<file path="src/rtl/score_pkg.sv">
// rtl/score_pkg.sv - shared constants, FSM encoding and point clamp for the score keeper
package score_pkg;

  localparam int DIGIT_W = 4;

  localparam logic [DIGIT_W-1:0] BCD_MAX = 4'd9;

  // Loss message glyphs, digit0..digit3
  localparam logic [DIGIT_W-1:0] MSG_D = 4'hD;
  localparam logic [DIGIT_W-1:0] MSG_1 = 4'h1;
  localparam logic [DIGIT_W-1:0] MSG_E = 4'hE;
  localparam logic [DIGIT_W-1:0] MSG_F = 4'hF;

  typedef enum logic [1:0] {
    ST_IDLE = 2'd0,
    ST_ADD  = 2'd1,
    ST_SAT  = 2'd2
  } state_e;

  // Point values above nine are treated as nine
  function automatic logic [DIGIT_W-1:0] clamp_pts(input logic [DIGIT_W-1:0] p);
    return (p > BCD_MAX) ? BCD_MAX : p;
  endfunction

endpackage

</file>
<file path="src/rtl/bcd_digit_step.sv">
// rtl/bcd_digit_step.sv - one BCD digit plus a 0..9 carry-in, producing digit and decimal carry
module bcd_digit_step
  import score_pkg::*;
(
  input  logic [DIGIT_W-1:0] digit_in,
  input  logic [DIGIT_W-1:0] carry_in,
  output logic [DIGIT_W-1:0] digit_out,
  output logic               carry_out
);

  // Widest sum is 9 + 9 = 18, so one extra bit is enough
  logic [DIGIT_W:0] sum;

  assign sum       = {1'b0, digit_in} + {1'b0, carry_in};
  assign carry_out = (sum > {1'b0, BCD_MAX});
  assign digit_out = carry_out ? DIGIT_W'(sum - 5'd10) : sum[DIGIT_W-1:0];

endmodule

</file>
<file path="src/rtl/score_keeper.sv">
// rtl/score_keeper.sv - N-digit BCD score keeper, serial adder FSM, loss message and blanking; SCORE_KEEPER_HISCORE_EN adds a high-score register
module score_keeper
  import score_pkg::*;
#(
  parameter int NDIGITS   = 4,
  parameter int MSG_BLINK = 0,
  parameter int BLINK_W   = 24
) (
  input  logic                       clk,
  input  logic                       reset,
  input  logic                       new_game,
  input  logic                       add_valid,
  input  logic [DIGIT_W-1:0]         add_pts,
  output logic                       add_ready,
  input  logic                       game_over,
  input  logic                       show_hi,
  output logic [DIGIT_W*NDIGITS-1:0] digits,
  output logic [NDIGITS-1:0]         blank,
  output logic                       saturated,
  output logic                       busy
);

  localparam int IDX_W = $clog2(NDIGITS);

  typedef logic [NDIGITS-1:0][DIGIT_W-1:0] bcd_t;

  state_e             state_q, state_d;
  bcd_t               score_q, score_d;
  logic [DIGIT_W-1:0] carry_q, carry_d;
  logic [IDX_W-1:0]   idx_q, idx_d;
  logic               sat_q, sat_d;

  bcd_t               digits_q, disp_digits;
  logic [NDIGITS-1:0] blank_q, disp_blank;
  bcd_t               disp_src;
  logic               blink_off;

  logic [DIGIT_W-1:0] step_digit;
  logic               step_carry;
  logic               accept;

  assign add_ready = (state_q == ST_IDLE) & ~game_over & ~new_game;
  assign accept    = add_valid & add_ready;
  assign busy      = (state_q != ST_IDLE);
  assign saturated = sat_q;
  assign digits    = digits_q;
  assign blank     = blank_q;

  bcd_digit_step u_step (
    .digit_in  (score_q[idx_q]),
    .carry_in  (carry_q),
    .digit_out (step_digit),
    .carry_out (step_carry)
  );

  // FSM and score datapath registers
  always_ff @(posedge clk) begin
    if (reset) begin
      state_q <= ST_IDLE;
      score_q <= '0;
      carry_q <= '0;
      idx_q   <= '0;
      sat_q   <= 1'b0;
    end else begin
      state_q <= state_d;
      score_q <= score_d;
      carry_q <= carry_d;
      idx_q   <= idx_d;
      sat_q   <= sat_d;
    end
  end

  // Next state: serial digit-by-digit add, saturation, new_game override
  always_comb begin
    state_d = state_q;
    score_d = score_q;
    carry_d = carry_q;
    idx_d   = idx_q;
    sat_d   = sat_q;
    case (state_q)
      ST_IDLE: begin
        if (accept) begin
          state_d = ST_ADD;
          idx_d   = '0;
          // Once saturated an add is a single no-op cycle so the score never leaves all nines
          carry_d = sat_q ? '0 : clamp_pts(add_pts);
        end
      end
      ST_ADD: begin
        score_d[idx_q] = step_digit;
        if (!step_carry) begin
          state_d = ST_IDLE;
          carry_d = '0;
        end else if (idx_q == IDX_W'(NDIGITS - 1)) begin
          state_d = ST_SAT;
          carry_d = '0;
        end else begin
          idx_d   = idx_q + 1'b1;
          carry_d = DIGIT_W'(1);
        end
      end
      ST_SAT: begin
        for (int i = 0; i < NDIGITS; i++) begin
          score_d[i] = BCD_MAX;
        end
        sat_d   = 1'b1;
        state_d = ST_IDLE;
      end
      default: state_d = ST_IDLE;
    endcase
    if (new_game) begin
      state_d = ST_IDLE;
      score_d = '0;
      carry_d = '0;
      idx_d   = '0;
      sat_d   = 1'b0;
    end
  end

`ifdef SCORE_KEEPER_HISCORE_EN
  bcd_t hiscore_q;
  logic hi_done_q;

  // Capture the score once per game_over episode, on its first idle cycle
  always_ff @(posedge clk) begin
    if (reset) begin
      hiscore_q <= '0;
      hi_done_q <= 1'b0;
    end else if (!game_over) begin
      hi_done_q <= 1'b0;
    end else if ((state_q == ST_IDLE) && !hi_done_q) begin
      hi_done_q <= 1'b1;
      // Packed BCD compares correctly as a plain unsigned number
      if (score_q > hiscore_q) begin
        hiscore_q <= score_q;
      end
    end
  end

  assign disp_src = show_hi ? hiscore_q : score_q;
`else
  logic unused_show_hi;
  assign unused_show_hi = show_hi;
  assign disp_src       = score_q;
`endif

  generate
    if (MSG_BLINK != 0) begin : g_blink
      logic [BLINK_W-1:0] blink_cnt_q;
      logic               blink_off_q;

      // Blink divider runs only while the loss message is up
      always_ff @(posedge clk) begin
        if (reset || !game_over) begin
          blink_cnt_q <= '0;
          blink_off_q <= 1'b0;
        end else begin
          blink_cnt_q <= blink_cnt_q + {{(BLINK_W-1){1'b0}}, 1'b1};
          if (&blink_cnt_q) begin
            blink_off_q <= ~blink_off_q;
          end
        end
      end

      assign blink_off = blink_off_q;
    end else begin : g_steady
      assign blink_off = 1'b0;
    end
  endgenerate

  // Display mux: loss message or score with leading-zero blanking
  always_comb begin
    logic all_zero;
    disp_digits = '0;
    disp_blank  = '0;
    all_zero    = 1'b1;
    if (game_over) begin
      disp_digits[0] = MSG_D;
      disp_digits[1] = MSG_1;
      disp_digits[2] = MSG_E;
      disp_digits[3] = MSG_F;
      for (int i = 4; i < NDIGITS; i++) begin
        disp_blank[i] = 1'b1;
      end
      disp_blank[3:0] = {4{blink_off}};
    end else begin
      disp_digits = disp_src;
      for (int i = NDIGITS - 1; i >= 1; i--) begin
        all_zero      = all_zero & (disp_src[i] == '0);
        disp_blank[i] = all_zero;
      end
    end
  end

  // Registered display outputs
  always_ff @(posedge clk) begin
    if (reset) begin
      digits_q <= '0;
      blank_q  <= {{(NDIGITS-1){1'b1}}, 1'b0};
    end else begin
      digits_q <= disp_digits;
      blank_q  <= disp_blank;
    end
  end

endmodule

</file>
<file path="config.mk">
export PLATFORM = asap7
export DESIGN_NAME = score_keeper
export DESIGN_NICKNAME = d
export VERILOG_FILES = /design/src/rtl/score_pkg.sv /design/src/rtl/bcd_digit_step.sv /design/src/rtl/score_keeper.sv
export SDC_FILE = /design/constraint.sdc
export NUM_CORES = 1
export LEC_CHECK = 0
export ABC_AREA = 1
export BUFFER_PORTS_ARGS = -buffer_cell BUFx2_ASAP7_75t_R
export CAP_MARGIN = 25
export CELL_PAD_IN_SITES_DETAIL_PLACEMENT = 0
export CELL_PAD_IN_SITES_GLOBAL_PLACEMENT = 2
export CORE_AREA = 2 2 11.4 11.6
export CORNER = BC
export DETAILED_ROUTE_END_ITERATION = 8
export DIE_AREA = 0 0 13.4 13.6
export HOLD_SLACK_MARGIN = 10.0
export PLACE_DENSITY_LB_ADDON = 0.1
export SLEW_MARGIN = 20
export SYNTH_ARGS = -nofsm -noshare
export SYNTH_HDL_FRONTEND = slang
export SYNTH_HIERARCHICAL = 1
export SYNTH_MINIMUM_KEEP_SIZE = 0
export SYNTH_SLANG_ARGS = --single-unit
</file>
<file path="constraint.sdc">
# times in ps, capacitances in fF
create_clock -name clk -period 590 [get_ports clk]
set_clock_uncertainty 15 [all_clocks]
set_input_delay 118 -clock clk [delete_from_list [all_inputs] [get_ports clk]]
set_output_delay 118 -clock clk [all_outputs]
set_load 5 [all_outputs]
</file>
==> run metrics, run 1 <==
Tot Pwr 0.193 mW; CTS H-tree lvls 2; P_leak 22.9 nW; 1st-iter DRT viols 40; largest net degree at the start of global routing 18; final non-filler cell total 377; GRT overflow 0; CTS clk-pin slew, worst paths 33 ps; Num CTS Buffers 5; PwrDens 5010 mW/mm^2; IO Count 33; drt drc 0; ANT nets after route 0; CTS Root Cell BUFx2; max-cap violations 0; startpoint types flip-flop; CTS tree built; syn nets 291; Die Ht 13.6 um; Peak VDD IR 1410 uV; Tmin final 407 ps; setup_tns 0 ps; Syn. warnings 33; WP data required 605 ps; Worst Setup SP idx_q[0]; Critical Path AT 422 ps; RSZ-0062 raised after global routing false; core box area 85.8 sq um; P&R area growth vs syn 12.0%; via count 2,123; Tcrit/Tclk final 68.9%; DP Area 37.9 sq um; Crit Reg-Reg Startpoint idx_q[0]; post_cts resized 0; Port Buffers 30; Detailed Routing Iterations Pass 1 2; reg-to-reg endpoint idx_q[1]; Reg2Reg Depth 15; Worst Tran Pin Value 139 ps; sequential share of the synthesized area 37.2%; hpwl dp 528 um; Rel. slew slack 56.7%; # diodes 0; fin nets 320; post-route cell area 38.6 sq um; Mapped Cells 279; vias per cell 5.63; library cells used by synthesis 32; CTS sink count 44; final setup violation count 0; setup bufs post-CTS 0; Final GP Congestion 0.549; final core occ 45.0%; die area 182 sq um; Clk Latency, worst-skew pair 42 ps; All-Layer GR Usage 4.34%; global-route wire length before repair 1000 um; run status completed; commonest cells after routing, fill and taps aside INVx1 (64), DFFHQNx1 (44), BUFx2 (35); share of post-route cells with drive strength above 1 24.9%; M4 WL 36 um; mapped cell area 34.5 sq um; pins over their slew limit 0; vias in the first global route 2,049; Mean Syn Cell Area 0.123 sq um; Hold Path Class reg -> reg; M3 WL 273 um; worst slack, placed 184 ps; Synth Register Bits 44; Clock Path Buffers 2; M2 wire length 290 um; site row count 34; final setup margin 183 ps; commonest non-fill, non-tap cell in the layout INVx1; critical path fanouts, max 6; number of instances in the placed design 369; crit path capture idx_q[1]; CP endpoint kind flip-flop; Hold WS 22.3 ps; r2r setup slk 183 ps; critical path class reg -> reg; Hold Vio Cnt, Final 0; width of the die 13.4 um; routed wire length per instance 1.63 um; final wirelength 616 um; Starting Density 40.2%; Post-CTS Hold Buffers 0; fmax 2.46 GHz
==> kinds of logic (layout without fill, tap and decap cells) <==
family          after synthesis  after routing  synth area share [%]
xor+xnor                      5              5                  2.41
flops                        44             44                  37.2
other cells                   1              1                 0.127
simple gates                 69             69                  20.3
buf+inv                      78            108                  11.3
compound gates               80             80                  27.4
fa+ha+maj                     2              2                  1.18
==> Yosys cell counts, drive strengths merged <==
library cell  instances  area share, %
XNOR2                 1           0.47
INV                  69            9.1
AOI211                3            1.5
DFFHQN               44             37
OR4                   1           0.30
AND2                  2           0.51
AOI22                 2           0.85
OA22                  1           0.42
OR2                   3           0.76
AO22                  5            1.9
OAI21                20            6.8
FA                    2            1.2
BUF                   9            2.2
XOR2                  4            1.9
OA21                 14            4.1
NAND3                 3            1.4
NAND2                29            7.5
TIELO                 1           0.13
AND3                  9            2.3
AO21                  2           0.51
NOR2                 20            6.6
AOI21                32             11
NOR3                  2           0.93
OAI22                 1           0.42
==> worst max-delay path: stages (launching register included) <==
cell and delay [ps]:
DFFHQNx1 58, NAND2x1 33, INVx1 18, AO22x1 23
OR2x2 19, NAND2x1 17, OAI21x1 13, AOI22x1 14
FAx1 70, INVx1 32, OAI21x1 18, OAI21x1 12
NOR2x2 18, INVx2 13, NAND3x1 9, AOI21x1 9
==> sequential cells by signal (all words and copies together), names as in the netlist <==
signal,cells
digits,16
disp_src,16
saturated,1
carry_q,4
blank,3
state_q,2
idx_q,2
==> area by class of cell <==
type,instances,area [sq um]
Clock buffer,5,0.365
Clock inverter,3,0.277
Fill cell,486,47.2
Inverter,69,3.13
Multi-Input combinational cell,156,17.7
Sequential cell,44,12.8
Tap cell,68,1.98
Tie cell,1,0.0437
Timing Repair Buffer,31,2.27
==> layer usage <==
layer  track usage, %  share of wire (%)
M6                  0                  0
M4               1.54                5.8
M2               10.5                 47
M7                  0                  0
M3               7.94                 44
M5               1.15                2.6
==> worst min path at each step <==
stage / endpoint / startpoint / cells past startpoint / slack, ps
floorplan: disp_src[0] / disp_src[0] / 1 / 20
global placement: disp_src[3] / disp_src[3] / 1 / 21
detailed placement: disp_src[8] / disp_src[8] / 1 / 21
CTS: disp_src[8] / disp_src[8] / 1 / 23
global route: disp_src[8] / disp_src[8] / 1 / 24
finish: disp_src[8] / disp_src[8] / 1 / 22
==> power by group <==
part	switching, mW	total [mW]	internal, mW
sequential	0.000720	0.114	0.113
combinational	0.0145	0.0219	0.00741
clock	0.0416	0.0574	0.0158
No activity file was read; power rests on OpenSTA's default activity.
==> inputs of run 2 (changes only) <==
--- a/config.mk
+++ b/config.mk
@@ -10,10 +10,10 @@
 export CAP_MARGIN = 25
 export CELL_PAD_IN_SITES_DETAIL_PLACEMENT = 0
 export CELL_PAD_IN_SITES_GLOBAL_PLACEMENT = 2
-export CORE_AREA = 2 2 11.4 11.6
+export CORE_AREA = 2 2 12.2 12.4
 export CORNER = BC
 export DETAILED_ROUTE_END_ITERATION = 8
-export DIE_AREA = 0 0 13.4 13.6
+export DIE_AREA = 0 0 14.2 14.4
 export HOLD_SLACK_MARGIN = 10.0
 export PLACE_DENSITY_LB_ADDON = 0.1
 export SLEW_MARGIN = 20
==> constraint.sdc (replaced) <==
# times in ps, capacitances in fF
create_clock -name clk -period 330 [get_ports clk]
set_clock_uncertainty 15 [all_clocks]
set_input_delay 66 -clock clk [delete_from_list [all_inputs] [get_ports clk]]
set_output_delay 66 -clock clk [all_outputs]
set_load 5 [all_outputs]
==> run metrics, run 2 (synthesis gave the netlist of run 1 again) <==
number of instances in the placed design 388 (+5.1%); P_leak 25.1 nW (+9.7%); post-route cell area 40.4 sq um (+4.7%); r2r setup slk 7 ps (-176 ps); M2 usage 8.90% (-1.6 points); reg-to-reg endpoint disp_src[14]; Tcrit/Tclk final 97.9% (+29 points); Port Buffers 30 (unchanged); IO Count 33 (unchanged); GRT overflow 0 (unchanged); width of the die 14.2 um (+6.0%); WP data required 346 ps (-259 ps); global-route wire length before repair 1050 um (+4.3%); vias per cell 5.24 (-7.0%); Buffers & Inverters on Critical Path 2 (-1); GR Util M4 1.84% (+0.30 points); Num CTS Buffers 5 (unchanged); Starting Density 34.2% (-6.0 points); core box area 101 sq um (+18%); max-cap violations 0 (unchanged); final setup violation count 0 (unchanged); Critical Path AT 339 ps (-83 ps); CTS H-tree lvls 2 (unchanged); via count 2,075 (-2.3%); critical path fanouts, max 5 (-1); kind of cell adding the most delay to the critical path compound AO/OA/AOI/OAI gates; setup bufs post-CTS 0 (unchanged); CTS sink count 44 (unchanged); share of post-route cells with drive strength above 1 29.2% (+4.3 points); fmax 3.10 GHz (+26%); CTS clk-pin slew, worst paths 35 ps (+2 ps); DP Area 39.4 sq um (+3.8%); Clk Latency, worst-skew pair 43 ps (about the same); Hold Vio Cnt, Final 0 (unchanged); slowest CP cell DFFHQNx2; pins over their slew limit 0 (unchanged); Final GP Congestion 0.533 (-3.0%); run status completed; CTS Root Cell BUFx2; Hold WS 20.3 ps (-1.98 ps); fin nets 333 (+4.1%); M3 Usage GRT 7.98% (+0.037 points); commonest cells after routing, fill and taps aside INVx1 (63), DFFHQNx1 (43), BUFx2 (35); commonest non-fill, non-tap cell in the layout INVx1; final wirelength 643 um (+4.4%); # diodes 0 (unchanged); PwrDens 9560 mW/mm^2 (+91%); Worst Setup SP idx_q[0]; Critical Path Max Stage Delay 56 ps (-13 ps); vias in the first global route 2,066 (+0.83%); critical path class reg -> reg; ANT nets after route 0 (unchanged); crit path capture disp_src[14]; P&R area growth vs syn 17.2%; All-Layer GR Usage 4.04% (-0.30 points); Reg2Reg Depth 13 (-2); Levels on crit path 13 (-2); hpwl dp 545 um (+3.1%); CP endpoint kind flip-flop; Reg area 12.8 sq um (+0.11%); Crit Reg-Reg Startpoint idx_q[0]; layout filler cell count 544 (+12%); Tmin final 323 ps (-83.8 ps); 1st-iter DRT viols 21 (-48%); die area 204 sq um (+12%); Peak VDD IR 2650 uV (+88%); largest net degree at the start of global routing 18 (unchanged); Detailed Routing Iterations Pass 1 2 (unchanged); routed wire length per instance 1.62 um (-0.63%); final non-filler cell total 396 (+5.0%); worst slack, placed -1.21 ps (-186 ps); GR peak layer M2; Hold Crit Start reset; Clock Path Buffers 2 (unchanged); area of the multi-input gates 17.8 sq um (+0.66%); setup_tns 0 ps (unchanged); CTS tree built; Die Ht 14.4 um (+5.9%); final setup margin 7.04 ps (-176 ps); Rel. slew slack 58.2% (+1.5 points); site row count 37 (+8.8%); Worst Tran Pin Value 134 ps (-4.82 ps); Hold Path Class in -> reg; drt drc 0 (unchanged); Post-CTS Hold Buffers 0 (unchanged); startpoint types flip-flop; RSZ-0062 raised after global routing true; worst-path cell chain NOR2x1, AO22x1, OR2x2, NAND2x2, OAI21x1, AOI22x1, FAx1, INVx1, OAI21x1, BUFx3, AOI21x1, NAND2x1, AOI21x1
## run 2: worst register-to-register path, stage delays in order, from the launching register on
cell	delay (ps)
DFFHQNx2	56
NOR2x1	23
AO22x1	25
OR2x2	21
NAND2x2	12
OAI21x1	12
AOI22x1	15
FAx1	41
INVx1	20
OAI21x1	14
BUFx3	17
AOI21x1	20
NAND2x1	12
AOI21x1	9
## run 2: power breakdown
part           internal [mW]  total (mW)  switching (mW)
combinational         0.0137      0.0397          0.0261
clock                 0.0662       0.143          0.0765
sequential             0.203       0.204         0.00128
## run 2: area by class of cell
type	count	area share, %
Clock buffer	6	1.99
Clock inverter	2	0.469
Inverter	69	7.80
Multi-Input combinational cell	156	44.0
Sequential cell	44	31.8
Tap cell	74	5.34
Tie cell	1	0.108
Timing Repair Buffer	44	8.45
## run 2: routing by layer
metal	wire, um	vias to the layer above
M7	0	-
M6	0	0
M5	12	0
M4	47	14
M3	306	52
M2	277	1069
M1	-	940
## run 2: how the worst min path moves through the flow
stage	to	slack, ps	cells after the start
after floorplan	disp_src[0]	20	1
after global placement	disp_src[8]	22	1
after detailed placement	disp_src[8]	22	1
after CTS	digits[13]	19	2
after global routing	digits[13]	17	2
final	digits[13]	20	2
## run 2: what timing repair did
item                       CTS  global route
resized for setup            1             0
setup endpoints to repair    6            11
hold endpoints to repair     0             0
pin swaps                    0             1
## run 2: through the flow
step           total power [mW]  utilization (%)
3_5_place_dp              0.252             39.0
2_1_floorplan             0.242                -
6_report                  0.386             40.0
4_1_cts                   0.390             40.0
3_3_place_gp              0.252             39.0
5_1_grt                   0.398             40.0
